**src/rtl/xor_cipher_ctrl.sv**
```systemverilog
// xor_cipher_ctrl: burst sequencer that owns IN/SV/en of one XorOp; `KEY_ROTATE_EN rotates the key per byte.
// Latency: input handshake -> out_valid two clocks later; peak one byte per three cycles.
// Backpressure: in_ready only in ACCEPT; the result is held in EMIT until out_ready.
module xor_cipher_ctrl #(
  parameter int WIDTH = 8,
  parameter int LEN_W = 5
) (
  input  logic             clk,
  input  logic             rst_n,
  input  logic             key_load,
  input  logic [WIDTH-1:0] key_in,
  input  logic             start,
  input  logic [LEN_W-1:0] len,
  input  logic             in_valid,
  input  logic [WIDTH-1:0] in_data,
  output logic             in_ready,
  output logic [WIDTH-1:0] xor_in,
  output logic [WIDTH-1:0] xor_sv,
  output logic             xor_en,
  input  logic [WIDTH-1:0] xor_out,
  output logic             out_valid,
  output logic [WIDTH-1:0] out_data,
  input  logic             out_ready,
  output logic             busy,
  output logic             done,
  output logic [LEN_W-1:0] byte_cnt
);

  typedef enum logic [2:0] {
    ST_IDLE    = 3'd0,
    ST_ACCEPT  = 3'd1,
    ST_COMPUTE = 3'd2,
    ST_EMIT    = 3'd3,
    ST_DONE    = 3'd4
  } state_e;

  state_e           state_q, state_d;
  logic [WIDTH-1:0] key_q, key_d;
  logic [WIDTH-1:0] xor_in_q, xor_in_d;
  logic [WIDTH-1:0] out_data_q, out_data_d;
  logic [LEN_W-1:0] byte_cnt_q, byte_cnt_d;
  logic [LEN_W-1:0] len_q, len_d;
  logic             in_ready_q, in_ready_d;
  logic             xor_en_q, xor_en_d;
  logic             out_valid_q, out_valid_d;
  logic             busy_q, busy_d;
  logic             done_q, done_d;

  logic [LEN_W-1:0] cnt_inc;
  logic             last_byte;
  logic             in_hs;
  logic             out_hs;

  assign cnt_inc   = byte_cnt_q + {{(LEN_W-1){1'b0}}, 1'b1};
  assign last_byte = (cnt_inc == len_q);
  assign in_hs     = (state_q == ST_ACCEPT) && in_valid;
  assign out_hs    = (state_q == ST_EMIT) && out_ready;

  always_comb begin
    state_d    = state_q;
    key_d      = key_q;
    xor_in_d   = xor_in_q;
    out_data_d = out_data_q;
    byte_cnt_d = byte_cnt_q;
    len_d      = len_q;
    case (state_q)
      ST_IDLE: begin
        if (key_load) begin
          key_d = key_in;
        end
        if (start) begin
          len_d      = len;
          byte_cnt_d = '0;
          state_d    = (len == '0) ? ST_DONE : ST_ACCEPT;
        end
      end
      ST_ACCEPT: begin
        if (in_hs) begin
          xor_in_d = in_data;
          state_d  = ST_COMPUTE;
        end
      end
      ST_COMPUTE: begin
        // XorOp is combinational and enabled only in this state.
        out_data_d = xor_out;
        state_d    = ST_EMIT;
      end
      ST_EMIT: begin
        if (out_hs) begin
          byte_cnt_d = cnt_inc;
`ifdef KEY_ROTATE_EN
          key_d = {key_q[WIDTH-2:0], key_q[WIDTH-1]};
`else
          key_d = key_q;
`endif
          state_d = last_byte ? ST_DONE : ST_ACCEPT;
        end
      end
      ST_DONE: begin
        state_d = ST_IDLE;
      end
      default: begin
        state_d = ST_IDLE;
      end
    endcase
  end

  // Status strobes are registered off the next state so they are glitch-free at the pins.
  always_comb begin
    in_ready_d  = (state_d == ST_ACCEPT);
    xor_en_d    = (state_d == ST_COMPUTE);
    out_valid_d = (state_d == ST_EMIT);
    busy_d      = (state_d != ST_IDLE);
    done_d      = (state_d == ST_DONE);
  end

  always_ff @(posedge clk or negedge rst_n) begin
    if (!rst_n) begin
      state_q     <= ST_IDLE;
      key_q       <= '0;
      xor_in_q    <= '0;
      out_data_q  <= '0;
      byte_cnt_q  <= '0;
      len_q       <= '0;
      in_ready_q  <= 1'b0;
      xor_en_q    <= 1'b0;
      out_valid_q <= 1'b0;
      busy_q      <= 1'b0;
      done_q      <= 1'b0;
    end else begin
      state_q     <= state_d;
      key_q       <= key_d;
      xor_in_q    <= xor_in_d;
      out_data_q  <= out_data_d;
      byte_cnt_q  <= byte_cnt_d;
      len_q       <= len_d;
      in_ready_q  <= in_ready_d;
      xor_en_q    <= xor_en_d;
      out_valid_q <= out_valid_d;
      busy_q      <= busy_d;
      done_q      <= done_d;
    end
  end

  assign in_ready  = in_ready_q;
  assign xor_in    = xor_in_q;
  assign xor_sv    = key_q;
  assign xor_en    = xor_en_q;
  assign out_valid = out_valid_q;
  assign out_data  = out_data_q;
  assign busy      = busy_q;
  assign done      = done_q;
  assign byte_cnt  = byte_cnt_q;

endmodule

```
**config.mk**
```make
export PLATFORM = ihp-sg13g2
export DESIGN_NAME = xor_cipher_ctrl
export DESIGN_NICKNAME = d
export VERILOG_FILES = /design/src/rtl/xor_cipher_ctrl.sv
export SDC_FILE = /design/constraint.sdc
export NUM_CORES = 1
export LEC_CHECK = 0
export BUFFER_PORTS_ARGS = -buffer_cell sg13g2_buf_2
export CAP_MARGIN = 20
export CORE_MARGIN = 25
export CORE_UTILIZATION = 50
export DETAILED_ROUTE_END_ITERATION = 12
export PLACE_DENSITY = 0.85
export SYNTH_ARGS = -nofsm -noshare
export SYNTH_HDL_FRONTEND = slang
export SYNTH_SLANG_ARGS = --single-unit
```
**constraint.sdc**
```tcl
create_clock -name clk -period 1.25 [get_ports clk]
set_input_delay 0 -clock clk [delete_from_list [all_inputs] [get_ports clk]]
set_output_delay 0 -clock clk [all_outputs]
set_load 0.05 [all_outputs]
```
* Word-level counts from Yosys, hierarchy flattened
Cells that the tools add are included.
Word-level totals: output and inout port bits 34, logic and storage cells 41, register bits 42
Cells by class: equality and inequality tests 10, reductions and logical operators 10, add/sub/neg operators 1, muxes and demuxes 9
Operators by type and width (number):
- 2-to-1 mux 3 bit | 5
- equality test 3 x 2 -> 1 bit, second input constant | 4
- case mux 3 bit (4 select lines) | 1
- 2-to-1 mux 5 bit | 2
- case mux 5 bit (2 select lines) | 1
- equality test 3 x 1 -> 1 bit, second input constant | 2
- AND reduction 2 bit | 3
- adder 5 x 1 -> 5 bit, second input constant | 1
- equality test 5 bit | 1
- zero test 5 bit | 1
- != test 2 bit, second input constant | 2
- equality test 3 bit, second input constant | 1
- zero test 3 bit | 1
- AND reduction 3 bit | 1
- nonzero test 3 bit | 1
- logical AND 1 bit | 2
- nonzero test 2 bit | 1

* Longest topological paths before layout
Gate-level depths: netlist (run 1).
depth after elaboration 6, mapped depth 6

* Least setup slack after synthesis (run 1)
No wires, ideal clock.
path kind reg2reg, start reg byte_cnt_q[1] (netlist: byte_cnt[1]), end reg done_q (netlist: done), required time 1.132 ns, arrival 1.125 ns, stages on the path, launching flop included 7, clock period less this slack 1.244 ns, setup time 0.118 ns, slack 0.006 ns, cells stage by stage dfrbpq_1 > buf_16 > nand4_1 > xnor2_1 > or4_1 > a21oi_2 > nand2b_1
On the way: cells in the longest elaborated chain, start to end 6
RTL lines:
- start: declaration | line 41 | logic [LEN_W-1:0] byte_cnt_q, byte_cnt_d;
- start signal: assignment | line 135 | byte_cnt_q <= byte_cnt_d;
- adder 5 x 1 -> 5 bit | line 54 | assign cnt_inc = byte_cnt_q + {{(LEN_W-1){1'b0}}, 1'b1};
- equality test 5 bit | line 55 | assign last_byte = (cnt_inc == len_q);
- 2-to-1 mux 3 bit | line 96 | state_d = last_byte ? ST_DONE : ST_ACCEPT;
- 2-to-1 mux 3 bit | line 89 | if (out_hs) begin
- case mux 3 bit (4 select lines) | line 66 | case (state_q)
- equality test 3 bit | line 114 | done_d = (state_d == ST_DONE);
- named net done_d | line 47 | logic done_q, done_d;
- end signal: assignment | line 141 | done_q <= done_d;
- end: declaration | line 47
The timed path passes the listed nets, and every way through them passes these cells. A chain may end at the register's enable or synchronous reset.

* Final worst setup path (run 1)
start in len[2], end reg done_q (netlist: done)
On the way: cells in the longest elaborated chain, start to end 5
RTL lines:
- start: declaration | line 13 | input logic [LEN_W-1:0] len,
- zero test 5 bit | line 74 | state_d = (len == '0) ? ST_DONE : ST_ACCEPT;
- 2-to-1 mux 3 bit | line 74
- 2-to-1 mux 3 bit | line 71 | if (start) begin
- case mux 3 bit (4 select lines) | line 66
- equality test 3 bit | line 114
- named net done_d | line 47
The timed path passes the listed nets, and every way through them passes these cells.

==> impl_metrics.csv, run 1 <==
group,metric,value,unit
outcome,status,"completed",
power_and_ir_drop,power.leakage,0.129,uW
clock_network,cts.htree.levels,3,
floorplanning,fp-row-count,20,
synthesis,synth_top_area_share,62.2,%
setup_path,arrival,1.28,ns
floorplanning,tapCellCount,0,
min_path,min_from,"key_load",
sta,timing.fmax,0.853,GHz
setup_path,cp_data_required_time,1.36,ns
cells_and_area,syn_to_final_growth,43.0,%
cells_and_area,multiInputGateArea,1160,sq um
cells_and_area,diodes,0,
clock_network,clock-sinks,41,
clock_network,cts-root-buf,"buf_4",
synthesis,synth_area_per_cell,23.6,sq um
setup_path,path_max_fanout,2,
cells_and_area,drive_above_1_share,31.7,%
clock_network,cts_buffer_depth,2,
setup_path,r2r-start,"byte_cnt[0]$_DFFE_PN0P_",
power_and_ir_drop,p_clk_share,10.4,%
sta,fin_crit_sh,93.8,%
detailed_routing,wl,8100,microns
setup_path,cp_common_cell,"dlygate4sd3_1",
floorplanning,die_area,17000,sq um
synthesis,synth.most_common_cell,"dfrbpq_1",
power_and_ir_drop,internal_power,3710,uW
setup_path,path_class,"in -> reg",
synthesis,syn_inst,137,
min_path,hold_depth,3,
global_route,grt_first_pass_wirelength,12200,microns
floorplanning,io_pins,69,
global_route,grt_max_degree,9,
min_path,worstHoldEndpoint,"xor_sv[1]$_DFFE_PN0P_",
detailed_routing,vias,1492,
power_and_ir_drop,p_seq_share,50.5,%
synthesis,synth_fp_nets,172,
floorplanning,die_w,130,microns
power_and_ir_drop,pwr-share-comb,39.1,%
sta,hold_viol_final,0,
synthesis,seq_area_frac_synth,62.2,%
global_route,grt_pass1_vias,1626,
setup_path,start_kind,"primary input",
sta,finalCriticalPeriod,1.17,ns
power_and_ir_drop,p_per_area,1210,nW/um^2
synthesis,yosys.area.top_type,"dfrbpq_1",
detailed_routing,ant_nets,0,
global_route,antenna_found_initial,0,
cells_and_area,nets,295,
floorplanning,die_h,130,microns
sta,finalSetupViolations,0,
floorplanning,core-area,6020,sq um
synthesis,yosys_warnings,1,
clock_network,cts-buffers-inserted,9,
placement,gp_congestion,0.559,
placement,hpwl,5510,microns
sta,worst_slew_pin_slew,0.327,ns
synthesis,syn_area,3230,sq um
detailed_routing,vias_per_cell,5.63,
sta,drv_slew,0,
power_and_ir_drop,power.net_switching,1890,uW
synthesis,ys_seq_elements,41,
clock_network,insertion_delay,0.22,ns
setup_path,reg2reg_slack,0.15,ns
detailed_routing,dr.pass1.iters,4,
synthesis,synth_common_cells,"dfrbpq_1, mux2_1, o21ai_1",
setup_path,end_kind,"flop",
synthesis,synthTopCellsByArea,"dfrbpq_1, mux2_1, o21ai_1",
cells_and_area,final_core_util,76.7,%
floorplanning,initial_core_util,53.6,%
synthesis,ys.flop_type,"dfrbpq_1",
power_and_ir_drop,swShare,33.7,%
min_path,min_path_type,"in -> reg",
global_route,overflow,0,
clock_network,clkTransAtPathRegs,0.04,ns
sta,fin_skew,0.00485,ns
placement,numPortBuffers,68,
power_and_ir_drop,peakVddDrop,5.96,mV
sta,tns,0,ns
detailed_routing,drt-initial-drc-count,101,
setup_path,max_stage_delay,0.40,ns
setup_path,crit_path_cell_trace,"dlygate4sd3_1, buf_2, nor4_2, nor2b_2, nand3_1, dlygate4sd3_1, nand2b_1",
cells_and_area,register_area,2010,sq um
sta,rsz0062_at_grt,"no",
global_route,grt_use_total,6.54,%
sta,relSlewSlack,87.0,%
setup_path,r2r_end,"done$_DFF_PN0_",
job,max-cap-violations,0,
detailed_routing,wl_per_cell,30.6,microns
clock_network,cts_tree,"done",
setup_path,critPathSlowestCell,"dlygate4sd3_1",
synthesis,synth.distinct_cells,27,
cells_and_area,nFillCells,241,
sta,drv_fanout,0,
detailed_routing,drc,0,
setup_path,reg2reg_depth,6,
routing by layer:
layer	vias up	wire length (microns)	GRT usage (%)
Metal1	772	-	-
Metal2	700	4850	17.9
Metal3	20	3140	9.24
Metal4	0	103	0
Metal5	-	0	0
stage by stage:
stage	hold slack (ns)	total power [uW]	instances	cell area [sq um]	setup WS (ns)
after global placement	0.180	4890	214	3880	0.206
after CTS	0.189	5580	264	4600	0.102
after detailed placement	0.184	4930	214	3880	0.166
after global routing	0.220	5850	265	4620	0.0505
after floorplan	0.0922	4330	137	3230	0.00639
final	0.227	5590	265	4620	0.0773
worst max-delay path by stage:
| stage | from | end | cells after the start |
|---|---|---|---|
| floorplan | byte_cnt[1]$_DFFE_PN0P_ | done$_DFF_PN0_ | 6 |
| CTS | len[2] | done$_DFF_PN0_ | 7 |
| global route | len[2] | done$_DFF_PN0_ | 7 |
| global placement | byte_cnt[1]$_DFFE_PN0P_ | done$_DFF_PN0_ | 6 |
| finish | len[2] | done$_DFF_PN0_ | 7 |
| detailed placement | byte_cnt[2]$_DFFE_PN0P_ | done$_DFF_PN0_ | 5 |
power groups by stage:
| stage | combinational [uW] | clock (uW) | sequential (uW) |
|---|---|---|---|
| 2_1_floorplan | 776 | 0 | 3560 |
| 3_3_place_gp | 2080 | 0 | 2810 |
| 3_5_place_dp | 2100 | 0 | 2840 |
| 4_1_cts | 2170 | 601 | 2810 |
| 5_1_grt | 2310 | 667 | 2870 |
| 6_report | 2190 | 583 | 2820 |
sequential cells by signal, indices dropped and copies added (netlist names):
signal,cells
busy,1
xor_en,1
done,1
out_data,8
in_ready,1
state_q,2
len_q,5
xor_sv,8
out_valid,1
byte_cnt,5
xor_in,8
cells in the final DEF, fill, tap and decap left out, types with 4 or more instances in the layout:
| cell type | n |
|---|---|
| buf_2 | 70 |
| dfrbpq_1 | 41 |
| dlygate4sd3_1 | 34 |
| mux2_1 | 29 |
| o21ai_1 | 11 |
| buf_1 | 11 |
| inv_1 | 9 |
| buf_4 | 9 |
| nand2_1 | 6 |
| nor2_1 | 6 |
| a21oi_1 | 4 |
| and3_1 | 4 |
| nor2b_1 | 4 |
cell families (layout without fill, tap and decap cells):
kind of cell	count (synthesis)	after routing	share of synthesized area, %
multiplexers	29	29	16.3
AO/OA/AOI/OAI	18	18	5.50
flip-flops	41	41	62.2
XOR/XNOR	4	4	1.80
AND/OR/NAND/NOR	40	40	12.0
buffers and inverters	5	133	2.30
final cells by class:
class                           count  area share, %
Inverter                            2          0.236
Multi-Input combinational cell     91           25.2
Clock inverter                      7          0.824
Timing Repair Buffer              115           27.5
Sequential cell                    41           43.5
Clock buffer                        9           2.83
repair_timing:
item | 4_1_cts | 5_1_grt
hold buffers | 34 | 0
hold endpoints to repair | 36 | 0
resized for setup | 0 | 2
setup endpoints to repair | 0 | 1
setup buffers | 0 | 1
worst max-delay path: cells and delay by family:
kind / cells / cell delay [ns]
buffers and inverters: 3 / 0.86
and+or+nand+nor: 4 / 0.43
Power figures use the tool's default switching activity.
==> run 2: changes to the inputs <==
--- a/config.mk
+++ b/config.mk
@@ -5,11 +5,13 @@
 export SDC_FILE = /design/constraint.sdc
 export NUM_CORES = 1
 export LEC_CHECK = 0
+export ABC_AREA = 0
 export BUFFER_PORTS_ARGS = -buffer_cell sg13g2_buf_2
 export CAP_MARGIN = 20
 export CORE_MARGIN = 25
 export CORE_UTILIZATION = 50
 export DETAILED_ROUTE_END_ITERATION = 12
+export MAX_ROUTING_LAYER = Metal4
 export PLACE_DENSITY = 0.85
 export SYNTH_ARGS = -nofsm -noshare
 export SYNTH_HDL_FRONTEND = slang
==> impl_metrics.csv, run 2 (synthesis gave the netlist of run 1 again) <==
group,metric,value,unit
setup_path,reg2reg_depth,6,
cells_and_area,drive_above_1_share,31.7,%
sta,relSlewSlack,86.9,%
clock_network,cts.htree.levels,3,
sta,rsz0062_at_grt,"no",
sta,drv_fanout,0,
setup_path,crit_end,"done$_DFF_PN0_",
global_route,grt-busiest-layer,"Metal2",
cells_and_area,fin_cells,265,
placement,numPortBuffers,68,
setup_path,r2r-start,"byte_cnt[1]$_DFFE_PN0P_",
floorplanning,die_h,130,microns
cells_and_area,syn_to_final_growth,43.0,%
global_route,grt_pass1_vias,1627,
setup_path,max_stage_delay,0.40,ns
floorplanning,io_pins,69,
setup_path,crit_buf_inv,3,
global_route,grt_use_total,9.05,%
clock_network,cts-buffers-inserted,9,
setup_path,path_max_fanout,2,
sta,drv_slew,0,
sta,finalSetupViolations,0,
setup_path,worstSetupStartpoint,"len[2]",
floorplanning,die_w,130,microns
detailed_routing,wl_per_cell,30.7,microns
detailed_routing,vias,1487,
clock_network,insertion_delay,0.22,ns
placement,hpwl,5510,microns
setup_path,critPathSlowestCell,"dlygate4sd3_1",
floorplanning,tapCellCount,0,
floorplanning,core-area,6020,sq um
clock_network,cts_buffer_depth,2,
cells_and_area,nets,295,
global_route,antenna_found_initial,0,
cells_and_area,diodes,0,
sta,fin_skew,0.00470,ns
setup_path,r2r_end,"done$_DFF_PN0_",
sta,worst_slew_pin_slew,0.328,ns
cells_and_area,final_cell_mix,"buf_2, dfrbpq_1, dlygate4sd3_1",
clock_network,cts-root-buf,"buf_4",
sta,tns,0,ns
power_and_ir_drop,peakVddDrop,5.90,mV
placement,gp_congestion,0.696,
min_path,min_path_type,"in -> reg",
power_and_ir_drop,finalPower,5590,uW
global_route,overflow,0,
detailed_routing,dr.pass1.iters,4,
sta,fin_crit_sh,93.8,%
floorplanning,initial_core_util,53.6,%
detailed_routing,drc,0,
cells_and_area,final_common_cell,"buf_2",
global_route,grt_max_degree,9,
floorplanning,fp-row-count,20,
sta,hold_slack,0.228,ns
detailed_routing,ant_nets,0,
setup_path,cp_common_cell,"dlygate4sd3_1",
detailed_routing,wl,8120,microns
global_route,metal4_usage,0,%
setup_path,end_kind,"flop",
outcome,status,"completed",
setup_path,cpLargestDelayFamily,"buffers and inverters",
setup_path,cp.depth,7,
power_and_ir_drop,p_per_area,1210,nW/um^2
sta,timing.fmax,0.853,GHz
job,max-cap-violations,0,
min_path,min_from,"key_load",
setup_path,reg2reg_slack,0.15,ns
floorplanning,die_area,17000,sq um
sta,finalCriticalPeriod,1.17,ns
clock_network,clkTransAtPathRegs,0.04,ns
cells_and_area,nFillCells,241,
clock_network,cts_tree,"done",
detailed_routing,vias_per_cell,5.61,
sta,hold_viol_final,0,
clock_network,clock-sinks,41,
global_route,grt_use_metal2,17.8,%
power_and_ir_drop,power.leakage,0.129,uW
setup_path,path_class,"in -> reg",
setup_path,crit_path_cell_trace,"dlygate4sd3_1, buf_2, nor4_2, nor2b_2, nand3_1, dlygate4sd3_1, nand2b_1",
global_route,gr-usage-metal3,9.26,%
setup_path,arrival,1.28,ns
global_route,grt_first_pass_wirelength,12200,microns
setup_path,start_kind,"primary input",
detailed_routing,drt-initial-drc-count,89,
setup_path,cp_data_required_time,1.36,ns
placement,dpl.cell_count,214,
run 2: cell counts in the layout (fill, tap and decap cells not counted):
Identical to the previous run, type by type.
run 2: cell type report:
cell class	instances	area, sq um	area share, %
inverter	2	10.9	0.236
timing repair buffer	115	1270	27.5
clock buffer	9	131	2.83
sequential	41	2010	43.5
multi-input combinational	91	1160	25.2
clock inverter	7	38.1	0.824
run 2: where the power goes:
part / internal, uW / switching, uW
Combinational: 844 / 1340
Clock: 281 / 301
Sequential: 2580 / 245
Total: 3710 / 1880
run 2: through the flow:
| stage | util, % | area (sq um) | worst slack, ns |
|---|---|---|---|
| 3_3_place_gp | 64.3 | 3880 | 0.206 |
| 6_report | 76.7 | 4620 | 0.0780 |
| 5_1_grt | 76.7 | 4620 | 0.0505 |
| 4_1_cts | 76.4 | 4600 | 0.102 |
| 2_1_floorplan | - | 3230 | 0.00639 |
| 3_5_place_dp | 64.3 | 3880 | 0.166 |
run 2: worst min-delay path: stages:
cell and delay, ns:
buf_2 0.06, nand2_1 0.18, mux2_1 0.18
run 2: routing by layer:
layer / part of all wire (%) / wire length, microns / up-vias
Metal1: - / - / 774
Metal2: 60 / 4850 / 690
Metal3: 39 / 3150 / 23
Metal4: 1.5 / 119 / 0
Metal5: 0 / 0 / -
run 2: worst min-delay path by stage:
stage / slack, ns / endpoint / cells past startpoint
6_report: 0.23 / xor_sv[1]$_DFFE_PN0P_ / 3
3_3_place_gp: 0.18 / out_valid$_DFF_PN0_ / 2
5_1_grt: 0.22 / xor_sv[6]$_DFFE_PN0P_ / 3
4_1_cts: 0.19 / xor_sv[6]$_DFFE_PN0P_ / 3
2_1_floorplan: 0.09 / out_valid$_DFF_PN0_ / 1
3_5_place_dp: 0.18 / out_valid$_DFF_PN0_ / 2
run 2: repair_timing:
action,CTS,global route
endpoints found under the setup margin,0,1
endpoints found under the hold margin,36,0
setup buffers,0,1
gates resized for setup,0,2
hold buffers,34,0
